$ cat src/rtl/prog_loader_if.sv
// Stream and instruction-memory bus bundle for prog_loader.
// The master side is the program source and memory; the slave side is the loader.
interface prog_loader_if #(
  parameter int DATA_W = 16,
  parameter int ADDR_W = 15
);
  logic [DATA_W-1:0] s_data;
  logic              s_valid;
  logic              s_last;
  logic              s_ready;
  logic [ADDR_W-1:0] mem_addr;
  logic [DATA_W-1:0] mem_wdata;
  logic              mem_we;

  modport master (
    output s_data, s_valid, s_last,
    input  s_ready, mem_addr, mem_wdata, mem_we
  );

  modport slave (
    input  s_data, s_valid, s_last,
    output s_ready, mem_addr, mem_wdata, mem_we
  );
endinterface

$ cat src/rtl/prog_loader.sv
// Program loader: streams words into instruction memory from address 0 while holding the CPU.
// Define PROG_LOADER_CHECKSUM_EN to require a trailing modulo-2**DATA_W checksum word.
module prog_loader #(
  parameter int DATA_W = 16,
  parameter int ADDR_W = 15,
  parameter int DEPTH  = 16384
) (
  input  logic              clk,
  input  logic              reset,
  input  logic              load_req,
  input  logic [ADDR_W-1:0] pc,
  output logic              cpu_hold,
  output logic              busy,
  output logic              done,
  output logic              err,
  output logic [ADDR_W:0]   word_count,
  prog_loader_if.slave      bus
);

`ifdef PROG_LOADER_CHECKSUM_EN
  typedef enum logic [2:0] {ST_IDLE, ST_LOAD, ST_CHECK, ST_DONE, ST_ERR} state_t;
`else
  typedef enum logic [2:0] {ST_IDLE, ST_LOAD, ST_DONE, ST_ERR} state_t;
`endif

  localparam logic [ADDR_W:0] LAST_ADDR = (ADDR_W+1)'(DEPTH - 1);

  state_t            state_q, state_d;
  logic [ADDR_W:0]   cnt_q, cnt_d;
  logic              mem_we_q, mem_we_d;
  logic [DATA_W-1:0] mem_wdata_q, mem_wdata_d;
  logic              s_ready_q, s_ready_d;
  logic              cpu_hold_q, cpu_hold_d;
  logic              busy_q, busy_d;
  logic              done_q, done_d;
  logic              err_q, err_d;
  logic              accept;
  logic [ADDR_W:0]   acc_addr;
`ifdef PROG_LOADER_CHECKSUM_EN
  logic [DATA_W-1:0] sum_q, sum_d;
`endif

  assign accept   = bus.s_valid & s_ready_q;
  // cnt_q lags by one while a write is pending, so the accepted word lands one further on
  assign acc_addr = cnt_q + (ADDR_W+1)'(mem_we_q);

  always_comb begin
    state_d     = state_q;
    cnt_d       = cnt_q;
    mem_we_d    = 1'b0;
    mem_wdata_d = mem_wdata_q;
`ifdef PROG_LOADER_CHECKSUM_EN
    sum_d       = sum_q;
`endif
    if (mem_we_q) begin
      cnt_d = cnt_q + (ADDR_W+1)'(1);
    end

    case (state_q)
      ST_IDLE: begin
        if (load_req) begin
          state_d = ST_LOAD;
          cnt_d   = '0;
`ifdef PROG_LOADER_CHECKSUM_EN
          sum_d   = '0;
`endif
        end
      end
      ST_LOAD: begin
        if (accept) begin
          mem_we_d    = 1'b1;
          mem_wdata_d = bus.s_data;
`ifdef PROG_LOADER_CHECKSUM_EN
          sum_d       = sum_q + bus.s_data;
`endif
        end
        if (!load_req) begin
          state_d = ST_ERR;
        end else if (accept && bus.s_last) begin
`ifdef PROG_LOADER_CHECKSUM_EN
          state_d = ST_CHECK;
`else
          state_d = ST_DONE;
`endif
        end else if (accept && acc_addr == LAST_ADDR) begin
          state_d = ST_ERR;
        end
      end
`ifdef PROG_LOADER_CHECKSUM_EN
      ST_CHECK: begin
        if (!load_req) begin
          state_d = ST_ERR;
        end else if (accept) begin
          state_d = (bus.s_data == sum_q) ? ST_DONE : ST_ERR;
        end
      end
`endif
      ST_DONE, ST_ERR: begin
        if (!load_req) begin
          state_d = ST_IDLE;
        end
      end
      default: state_d = ST_IDLE;
    endcase

`ifdef PROG_LOADER_CHECKSUM_EN
    busy_d = (state_d == ST_LOAD) || (state_d == ST_CHECK);
`else
    busy_d = (state_d == ST_LOAD);
`endif
    s_ready_d  = busy_d;
    cpu_hold_d = (state_d != ST_IDLE);
    done_d     = (state_d == ST_DONE);
    err_d      = (state_d == ST_ERR);
  end

  always_ff @(posedge clk) begin
    if (!reset) begin
      state_q     <= ST_IDLE;
      cnt_q       <= '0;
      mem_we_q    <= 1'b0;
      mem_wdata_q <= '0;
      s_ready_q   <= 1'b0;
      cpu_hold_q  <= 1'b0;
      busy_q      <= 1'b0;
      done_q      <= 1'b0;
      err_q       <= 1'b0;
`ifdef PROG_LOADER_CHECKSUM_EN
      sum_q       <= '0;
`endif
    end else begin
      state_q     <= state_d;
      cnt_q       <= cnt_d;
      mem_we_q    <= mem_we_d;
      mem_wdata_q <= mem_wdata_d;
      s_ready_q   <= s_ready_d;
      cpu_hold_q  <= cpu_hold_d;
      busy_q      <= busy_d;
      done_q      <= done_d;
      err_q       <= err_d;
`ifdef PROG_LOADER_CHECKSUM_EN
      sum_q       <= sum_d;
`endif
    end
  end

  assign bus.s_ready   = s_ready_q;
  assign bus.mem_we    = mem_we_q;
  assign bus.mem_wdata = mem_wdata_q;
  assign bus.mem_addr  = (state_q == ST_IDLE) ? pc : cnt_q[ADDR_W-1:0];
  assign cpu_hold      = cpu_hold_q;
  assign busy          = busy_q;
  assign done          = done_q;
  assign err           = err_q;
  assign word_count    = cnt_q;

endmodule
$ cat src/flat_wrapper.sv
// flat-port wrapper written by rule: the top's interface ports become plain ports
module prog_loader_flat 
#(
  parameter int DATA_W = 16,
  parameter int ADDR_W = 15,
  parameter int DEPTH  = 16384
)
  (clk, reset, load_req, pc, cpu_hold, busy, done, err, word_count, bus_s_data, bus_s_valid, bus_s_last, bus_s_ready, bus_mem_addr, bus_mem_wdata, bus_mem_we);
  prog_loader_if #(.DATA_W(DATA_W), .ADDR_W(ADDR_W)) bus_i ();
  input  logic clk;
  input  logic reset;
  input  logic load_req;
  input  logic [ADDR_W-1:0] pc;
  output logic cpu_hold;
  output logic busy;
  output logic done;
  output logic err;
  output logic [ADDR_W:0] word_count;
  input wire logic [$bits(bus_i.s_data)-1:0] bus_s_data;
  input wire logic [$bits(bus_i.s_valid)-1:0] bus_s_valid;
  input wire logic [$bits(bus_i.s_last)-1:0] bus_s_last;
  output wire logic [$bits(bus_i.s_ready)-1:0] bus_s_ready;
  output wire logic [$bits(bus_i.mem_addr)-1:0] bus_mem_addr;
  output wire logic [$bits(bus_i.mem_wdata)-1:0] bus_mem_wdata;
  output wire logic [$bits(bus_i.mem_we)-1:0] bus_mem_we;
  assign bus_i.s_data = bus_s_data;
  assign bus_i.s_valid = bus_s_valid;
  assign bus_i.s_last = bus_s_last;
  assign bus_s_ready = bus_i.s_ready;
  assign bus_mem_addr = bus_i.mem_addr;
  assign bus_mem_wdata = bus_i.mem_wdata;
  assign bus_mem_we = bus_i.mem_we;
  prog_loader #(.DATA_W(DATA_W), .ADDR_W(ADDR_W), .DEPTH(DEPTH)) u_core (.clk(clk), .reset(reset), .load_req(load_req), .pc(pc), .cpu_hold(cpu_hold), .busy(busy), .done(done), .err(err), .word_count(word_count), .bus(bus_i));
endmodule
$ cat config.mk
export PLATFORM = ihp-sg13g2
export DESIGN_NAME = prog_loader_flat
export DESIGN_NICKNAME = d
export VERILOG_FILES = /design/src/rtl/prog_loader_if.sv /design/src/rtl/prog_loader.sv /design/src/flat_wrapper.sv
export SDC_FILE = /design/constraint.sdc
export NUM_CORES = 1
export LEC_CHECK = 0
export BUFFER_PORTS_ARGS = -buffer_cell sg13g2_buf_2
export CAP_MARGIN = 20
export CELL_PAD_IN_SITES_DETAIL_PLACEMENT = 2
export CELL_PAD_IN_SITES_GLOBAL_PLACEMENT = 2
export CORE_ASPECT_RATIO = 0.75
export CORE_MARGIN = 22
export CORE_UTILIZATION = 31
export CTS_CLUSTER_DIAMETER = 30
export CTS_CLUSTER_SIZE = 8
export DETAILED_ROUTE_END_ITERATION = 6
export PLACE_DENSITY = 0.89
export SLEW_MARGIN = 15
export SYNTH_ARGS = -nofsm -noshare
export SYNTH_HDL_FRONTEND = slang
export SYNTH_SLANG_ARGS = --single-unit
$ cat constraint.sdc
create_clock -name clk -period 1.29 [get_ports clk]
set_input_delay 0.129 -clock clk [delete_from_list [all_inputs] [get_ports clk]]
set_output_delay 0.129 -clock clk [all_outputs]
set_load 0.05 [all_outputs]
==> results.py, run 1 <==
metrics = {
    "outcome": {
        "status": "finished, final reports clean",
    },
    "grt": {
        "grt-ovfl-total": 0,
        "grt_max_degree": 9,
        "grt_first_pass_wirelength_um": 15100,
        "grt_pass1_vias": 1927,
        "grt_antenna_before_repair": 0,
        "track_usage_pct": 5.95,
    },
    "floorplanning": {
        "tap_cells": 0,
        "die_x_um": 168,
        "ios": 89,
        "core_area_um2": 11200,
        "die_h_um": 137,
        "start_util_pct": 32.0,
        "die_area_um2": 23100,
        "row_count": 24,
    },
    "power": {
        "clkPwrFrac_pct": 23.8,
        "p_sw_mw": 0.536,
        "p_seq_share_pct": 63.1,
        "p_comb_share_pct": 13.1,
        "p_leak_nw": 404,
        "switching_share_pct": 20.3,
        "power_density_nw_per_um2": 521,
        "internal_power_mw": 2.10,
        "finalPower_mw": 2.64,
        "vdd_drop_max_v": 0.00727,
    },
    "synthesis": {
        "synth-seq-cells": 39,
        "synth.yosys.seq_area_share_pct": 53.2,
        "ys_types": 25,
        "yosys.area.top_type": "dfrbpq_1",
        "syn_inst": 190,
        "synth_top_area_share_pct": 53.2,
        "synth.most_common_cell": "dfrbpq_1",
        "synth_area_um2": 3590,
        "yosys-top-cells-count": "dfrbpq_1 (39), mux2_1 (28), nor2_1 (22)",
        "syn_avg_cell_area_um2": 18.9,
        "ys_warn_count": 1,
        "synthFlopType": "dfrbpq_1",
        "synth.area.top_cells": "dfrbpq_1 (53%), mux2_1 (14%), and2_1 (4.5%)",
    },
    "critical_path": {
        "crit_type": "reg -> reg",
        "crit_required_ps": 1390,
        "cp_max_fo": 4,
        "worstSetupEndpointType": "register",
        "r2r_cells": 6,
        "arrival_ps": 1340,
        "startpoint_type": "register",
    },
    "clock_tree": {
        "clockBufferDepth": 2,
        "cts_root_buffer": "buf_4",
        "numCtsBuffers": 9,
        "path_clk_slew_ps": 50,
        "holdBufCountCts": 0,
        "htree_num_levels": 3,
        "tritoncts": "done",
        "clkSinkCount": 39,
        "clkLatencyLatePin_ps": 230,
    },
    "timing": {
        "period_needed_ps": 1240,
        "drv_fanout": 0,
        "fmax_mhz": 806,
        "setup_viol": 0,
        "grt_setup_unrepaired": "true",
        "fin_worst_skew_ps": 8.92,
        "maxSlewViolCount": 0,
        "tightest_slew_ps": 253,
        "hold_viol": 0,
        "setup-tns-final_ps": 0,
        "fin_crit_sh_pct": 96.1,
        "slew_headroom_pct": 89.9,
    },
    "routing": {
        "dr.first_iter.drc_count": 78,
        "wl_metal2_um": 5910,
        "antenna_left": 0,
        "wl_metal3_um": 4040,
        "route.metal4.wl_um": 51,
        "drc": 0,
        "dr.pass1.iters": 4,
        "avgViaCountPerCell": 4.94,
        "routed-via-count": 1725,
        "wire_per_inst_um": 28.7,
        "wl_um": 10000,
    },
    "job": {
        "maxCapViolCount": 0,
    },
    "cells_and_area": {
        "drive_above_1_share_pct": 33.5,
        "fillers": 747,
        "area_growth_pct": 40.8,
        "diodes": 0,
        "nets": 380,
    },
    "placement": {
        "place_congestion": 0.535,
        "portBuffers": 88,
        "dpl.hpwl_um": 7960,
    },
    "hold_path": {
        "holdPathStages": 2,
        "hp-class": "in -> reg",
    },
}
metal layers:
layer	part of all wire (%)	vias up	global-route usage, %
Metal2	59	771	15.6
Metal3	40	8	8.97
Metal4	0.51	0	0
Metal5	0	-	0
Metal1	-	946	-
cell type report:
cell class / count / area, µm² / share of cell area [%]
Clock buffer: 15 / 174 / 3.44
Clock inverter: 1 / 5.44 / 0.108
Inverter: 2 / 10.9 / 0.215
Multi-Input combinational cell: 140 / 1620 / 32.0
Sequential cell: 39 / 1920 / 37.9
Tie cell: 39 / 283 / 5.59
Timing Repair Buffer: 113 / 1050 / 20.7
power groups by stage:
stage	Clock, mW	Sequential, mW	Combinational (mW)
CTS	0.658	1.66	0.343
global placement	0	1.69	0.331
global route	0.706	1.66	0.373
floorplan	0	1.71	0.189
finish	0.628	1.67	0.346
detailed placement	0	1.69	0.338
cells in the final DEF, fill, tap and decap left out, types with 5 or more instances in the layout:
cell      instances
buf_2            91
tiehi            39
dfrbpq_1         34
mux2_1           28
buf_1            23
nor2_1           21
and2_1           18
nand2_1          16
buf_4            11
xnor2_1           9
xor2_1            9
nand3_1           8
o21ai_1           5
nand2b_1          5
nand4_1           5
dfrbpq_2          5
per-stage QoR:
step	setup slack (ps)	utilization, %	area [µm²]	instances	hold WS [ps]
after floorplan	10.9	-	3880	228	219
after global placement	131	42.8	4810	327	322
after detailed placement	61.1	42.8	4810	327	327
after CTS	3.22	44.6	5010	345	85.0
after global routing	-78.9	45.1	5060	349	79.7
final	49.8	45.1	5060	349	99.5
logic make-up (layout without fill, tap and decap cells):
| kind of cell | Yosys count | in the layout | synth area share, % |
|---|---|---|---|
| compound gates | 6 | 6 | 1.51 |
| xor+xnor | 18 | 18 | 7.27 |
| buf+inv | 10 | 131 | 1.97 |
| flops | 39 | 39 | 53.2 |
| mux | 29 | 29 | 14.7 |
| other cells | 1 | 39 | 0.202 |
| simple gates | 87 | 87 | 21.2 |
worst paths after layout:
kind / start / end / slack (ps)
max: u_core.word_count[7] / u_core.err / 50
min: load_req / u_core.done / 100
max reg2reg: u_core.word_count[7] / u_core.err / 50
min reg2reg: u_core.word_count[13] / u_core.word_count[13] / 340
sequential cells by signal, indices dropped and copies added, names as in the netlist:
name	cells
u_core.bus.mem_wdata	16
u_core.err	1
u_core.bus.mem_we	1
u_core.bus.s_ready	1
u_core.word_count	16
u_core.cpu_hold	1
u_core.state_q	2
u_core.done	1
critical path, stage by stage, from the launching register on:
cell and delay, ps:
dfrbpq_1 240, nand3_1 140, buf_1 120, nor4_1 250
and3_1 180, nand2_1 60, o21ai_1 110
what timing repair did:
action | in CTS | in global routing
pin swaps | 1 | 3
resized for setup | 1 | 5
cloned | 0 | 0
setup buffers | 2 | 4
endpoints found under the setup margin | 14 | 15
No activity file was read; power rests on OpenSTA's default activity.
==> run 2: changes to the inputs <==
Settings changed: CORE_UTILIZATION 31 to 32, CTS_BUF_LIST set to sg13g2_buf_2 sg13g2_buf_4 sg13g2_buf_8, PLACE_DENSITY 0.89 to 0.91.
==> run 2 against run 1 <==
Compared with the run above: combinational power hardly changed; core utilization is 0.66 points higher; critical path type unchanged; highest routed layer unchanged; largest cell class unchanged; largest power group unchanged; clock power is 3% higher.
==> results.py, run 2 (same netlist as run 1, synthesis figures left out) <==
metrics = {
    "critical_path": {
        "cp_max_fo": 5,
        "worstSetupEndpointType": "register",
        "startpoint_type": "register",
        "arrival_ps": 1300,
        "crit_type": "reg -> reg",
        "crit_required_ps": 1390,
    },
    "routing": {
        "wl_metal2_um": 5610,
        "avgViaCountPerCell": 4.93,
        "wl_metal3_um": 3790,
        "route.metal4.wl_um": 20,
        "routed-via-count": 1710,
        "drc": 0,
        "dr.first_iter.drc_count": 52,
        "wl_um": 9420,
        "wire_per_inst_um": 27.2,
        "antenna_left": 0,
        "dr.pass1.iters": 4,
    },
    "placement": {
        "dpl_cell_area_um2": 4790,
        "post-place-ws_ps": 61.6,
        "place_congestion": 0.535,
        "dpl.hpwl_um": 7690,
        "portBuffers": 88,
    },
    "clock_tree": {
        "clkLatencyLatePin_ps": 230,
        "cts_root_buffer": "buf_4",
        "clockBufferDepth": 2,
        "clkSinkCount": 39,
        "holdBufCountCts": 0,
        "tritoncts": "done",
        "htree_num_levels": 3,
        "numCtsBuffers": 9,
        "path_clk_slew_ps": 50,
    },
    "cells_and_area": {
        "drive_above_1_share_pct": 35.4,
        "design_area_um2": 5060,
        "final_cell_mix": "buf_2 (98), tiehi (39), dfrbpq_1 (34)",
        "nets": 378,
        "area_growth_pct": 40.7,
        "diodes": 0,
        "final_common_cell": "buf_2",
        "fillers": 753,
    },
    "timing": {
        "maxSlewViolCount": 0,
        "fin_worst_skew_ps": 5.43,
        "tightest_slew_ps": 189,
        "slew_headroom_pct": 92.4,
        "fin_crit_sh_pct": 93.4,
        "setup_viol": 0,
        "grt_setup_unrepaired": "true",
        "setup_ws_ps": 85.7,
        "period_needed_ps": 1200,
        "hold_viol": 0,
        "drv_fanout": 0,
        "fmax_mhz": 830,
        "setup-tns-final_ps": 0,
    },
    "hold_path": {
        "hp-class": "in -> reg",
    },
    "grt": {
        "grt-ovfl-total": 0,
        "metal3_usage_pct": 8.23,
        "grt_first_pass_wirelength_um": 14200,
        "grt_use_metal4_pct": 0,
        "track_usage_pct": 5.79,
        "grt.busiest_layer": "Metal2",
        "grt_max_degree": 9,
        "grtUsagemetal2_pct": 16.1,
        "grt_pass1_vias": 1974,
        "grt_antenna_before_repair": 0,
    },
    "floorplanning": {
        "die_x_um": 166,
        "ios": 89,
        "core_area_um2": 11100,
        "row_count": 24,
        "tap_cells": 0,
        "die_h_um": 136,
        "die_area_um2": 22600,
        "start_util_pct": 32.5,
    },
    "power": {
        "vdd_drop_max_v": 0.00855,
        "p_leak_nw": 388,
        "power_density_nw_per_um2": 526,
    },
    "outcome": {
        "status": "finished, final reports clean",
    },
    "job": {
        "maxCapViolCount": 0,
    },
}
==> run 2: worst paths after layout <==
| kind | depth (start not counted) | startpoint | end | slack [ps] |
|---|---|---|---|---|
| setup / recovery | 6 | u_core.word_count[6] | u_core.err | 90 |
| hold / removal | 3 | reset | u_core.bus.s_ready | 100 |
| setup reg to reg | 6 | u_core.word_count[6] | u_core.err | 90 |
| hold reg to reg | 2 | u_core.word_count[13] | u_core.word_count[13] | 340 |
==> run 2: where the power goes <==
group	switching, mW	internal, mW
sequential	0.0104	1.65
combinational	0.206	0.142
clock	0.297	0.347
==> run 2: worst max-delay path, stage by stage, from the launching register on <==
cell and delay, ps:
dfrbpq_1 240, nand3_1 150, buf_1 140, nor3_2 120, nand3_1 160, xnor2_1 170
o21ai_1 100
==> run 2: layer usage <==
metal	vias to the layer above	share of wire, %
Metal5	-	0
Metal4	0	0.21
Metal3	4	40
Metal2	766	60
Metal1	940	-
==> run 2: what timing repair did <==
action / CTS / global route
resized for setup: 1 / 5
setup endpoints to repair: 16 / 21
setup buffers: 0 / 4
pin swaps: 1 / 7
==> run 2: cell type report <==
cell class	instances	area, µm²	share of cell area (%)
Clock inverter	1	5.44	0.108
Tie cell	39	283	5.60
Inverter	2	10.9	0.215
Timing Repair Buffer	111	1020	20.2
Multi-Input combinational cell	140	1630	32.3
Sequential cell	39	1920	38.0
Clock buffer	15	185	3.66
==> run 2: metrics by stage <==
stage,power [mW],util [%],instances,hold slack (ps)
6_report,2.66,45.7,347,96.8
5_1_grt,2.75,45.7,347,84.4
4_1_cts,2.67,45.1,343,84.9
3_5_place_dp,2.03,43.3,327,333
3_3_place_gp,2.02,43.3,327,327
2_1_floorplan,1.90,-,228,219
==> run 3: changes to the inputs <==
Settings changed: CORE_MARGIN 22 to 30.
==> run 3 against run 2 <==
Compared with the run above: non-clock buffer count grew 6; first-iteration DRC count up 1.9%; routed wire length up 11%; worst hold slack better by 0.93 ps; flip-flop and latch count unchanged; register-to-register slack barely moved; power fell by 0.12%; via count fell by 0.41%; global-route usage decreased by 0.78 points; critical path type unchanged.
==> results.py, run 3 (same netlist as run 1, synthesis figures left out) <==
metrics = {
    "outcome": {
        "status": "finished, final reports clean",
    },
    "critical_path": {
        "crit_type": "reg -> reg",
        "cp_max_fo": 4,
        "worstSetupEndpointType": "register",
        "arrival_ps": 1300,
        "crit_required_ps": 1390,
        "startpoint_type": "register",
    },
    "timing": {
        "fin_crit_sh_pct": 93.3,
        "fin_worst_skew_ps": 9.11,
        "maxSlewViolCount": 0,
        "hold_viol": 0,
        "tightest_slew_ps": 228,
        "drv_fanout": 0,
        "period_needed_ps": 1200,
        "fin_hold_ws_ps": 97.7,
        "setup_viol": 0,
        "slew_headroom_pct": 90.9,
        "fmax_mhz": 831,
    },
    "routing": {
        "drc": 0,
        "wl_metal3_um": 4220,
        "wire_per_inst_um": 29.8,
        "dr.pass1.iters": 4,
        "routed-via-count": 1703,
        "wl_metal2_um": 6220,
        "antenna_left": 0,
        "wl_um": 10500,
        "avgViaCountPerCell": 4.84,
        "dr.first_iter.drc_count": 53,
        "route.metal4.wl_um": 26,
    },
    "cells_and_area": {
        "stdcell_count": 352,
        "nets": 384,
        "drive_above_1_share_pct": 35.2,
        "final_cell_mix": "buf_2 (94), tiehi (39), dfrbpq_1 (31)",
        "postLayoutCoreUtil_pct": 46.0,
        "area_growth_pct": 41.6,
        "final_common_cell": "buf_2",
        "diodes": 0,
    },
    "clock_tree": {
        "path_clk_slew_ps": 40,
        "holdBufCountCts": 0,
        "numCtsBuffers": 9,
        "tritoncts": "done",
        "cts_root_buffer": "buf_4",
        "clkLatencyLatePin_ps": 230,
        "clkSinkCount": 39,
        "htree_num_levels": 3,
        "clockBufferDepth": 2,
    },
    "power": {
        "finalPower_mw": 2.65,
        "power_density_nw_per_um2": 521,
        "switching_share_pct": 19.5,
        "internal_power_mw": 2.13,
        "p_leak_nw": 387,
        "p_seq_share_pct": 62.8,
        "p_sw_mw": 0.519,
        "clkPwrFrac_pct": 23.7,
        "vdd_drop_max_v": 0.00514,
        "p_comb_share_pct": 13.5,
    },
    "grt": {
        "metal3_usage_pct": 7.54,
        "grt_antenna_before_repair": 0,
        "grt_pass1_vias": 1980,
        "grtUsagemetal2_pct": 13.1,
        "grt_use_metal4_pct": 0,
        "grt-ovfl-total": 0,
        "grt.busiest_layer": "Metal2",
        "track_usage_pct": 5.01,
        "grt_first_pass_wirelength_um": 15000,
        "grt_max_degree": 9,
    },
    "placement": {
        "portBuffers": 88,
        "place_congestion": 0.527,
        "dpl.hpwl_um": 8710,
        "place_inst": 331,
    },
    "floorplanning": {
        "die_h_um": 152,
        "ios": 89,
        "start_util_pct": 32.5,
        "core_area_um2": 11100,
        "die_area_um2": 27700,
        "row_count": 24,
        "tap_cells": 0,
        "die_x_um": 182,
    },
    "job": {
        "maxCapViolCount": 0,
    },
    "hold_path": {
        "hp-class": "in -> reg",
    },
}
run 3: critical path: stages (launching register included):
cell	delay [ps]
dfrbpq_2	210
nand4_1	110
buf_2	110
buf_2	100
nor3_2	110
nand3_1	170
xnor2_1	170
o21ai_1	100
run 3: cell type report:
cell class                      instances  area (µm²)
Clock inverter                          1        5.44
Fill cell                             752        5970
Timing Repair Buffer                  117        1070
Tie cell                               39         283
Inverter                                2        10.9
Clock buffer                           14         176
Multi-Input combinational cell        140        1620
Sequential cell                        39        1930
run 3: stage by stage:
step                      setup slack (ps)  cell area (µm²)  setup TNS (ps)
after global routing                 -15.7             5090           -29.3
after floorplan                       10.9             3880               0
after CTS                             12.9             5000               0
after detailed placement              9.24             4790               0
after global placement                91.7             4790               0
final                                 86.8             5090               0
run 3: per-layer routing:
layer	share of wire, %	vias to the layer above
Metal3	40	4
Metal5	0	-
Metal1	-	952
Metal4	0.25	0
Metal2	59	747
run 3: path summary, 6_finish.rpt:
path                        start           endpoint  slack [ps]  cells after the start
max          u_core.word_count[4]  u_core.state_q[1]          90                      7
min                      load_req        u_core.done         100                      2
max reg2reg  u_core.word_count[4]  u_core.state_q[1]          90                      7
min reg2reg     u_core.state_q[0]         u_core.err         350                      2
run 3: timing repair:
action / 4_1_cts / 5_1_grt
endpoints found under the setup margin: 17 / 18
setup buffers: 2 / 4
cloned: 0 / 0
gates resized for setup: 5 / 9
pin swaps: 2 / 7
run 3: power by group through the flow:
| stage | Sequential, mW | Clock [mW] | Combinational, mW |
|---|---|---|---|
| after floorplan | 1.71 | 0 | 0.189 |
| after global placement | 1.68 | 0 | 0.329 |
| after detailed placement | 1.69 | 0 | 0.336 |
| after CTS | 1.67 | 0.651 | 0.345 |
| after global routing | 1.66 | 0.699 | 0.387 |
| final | 1.67 | 0.629 | 0.359 |
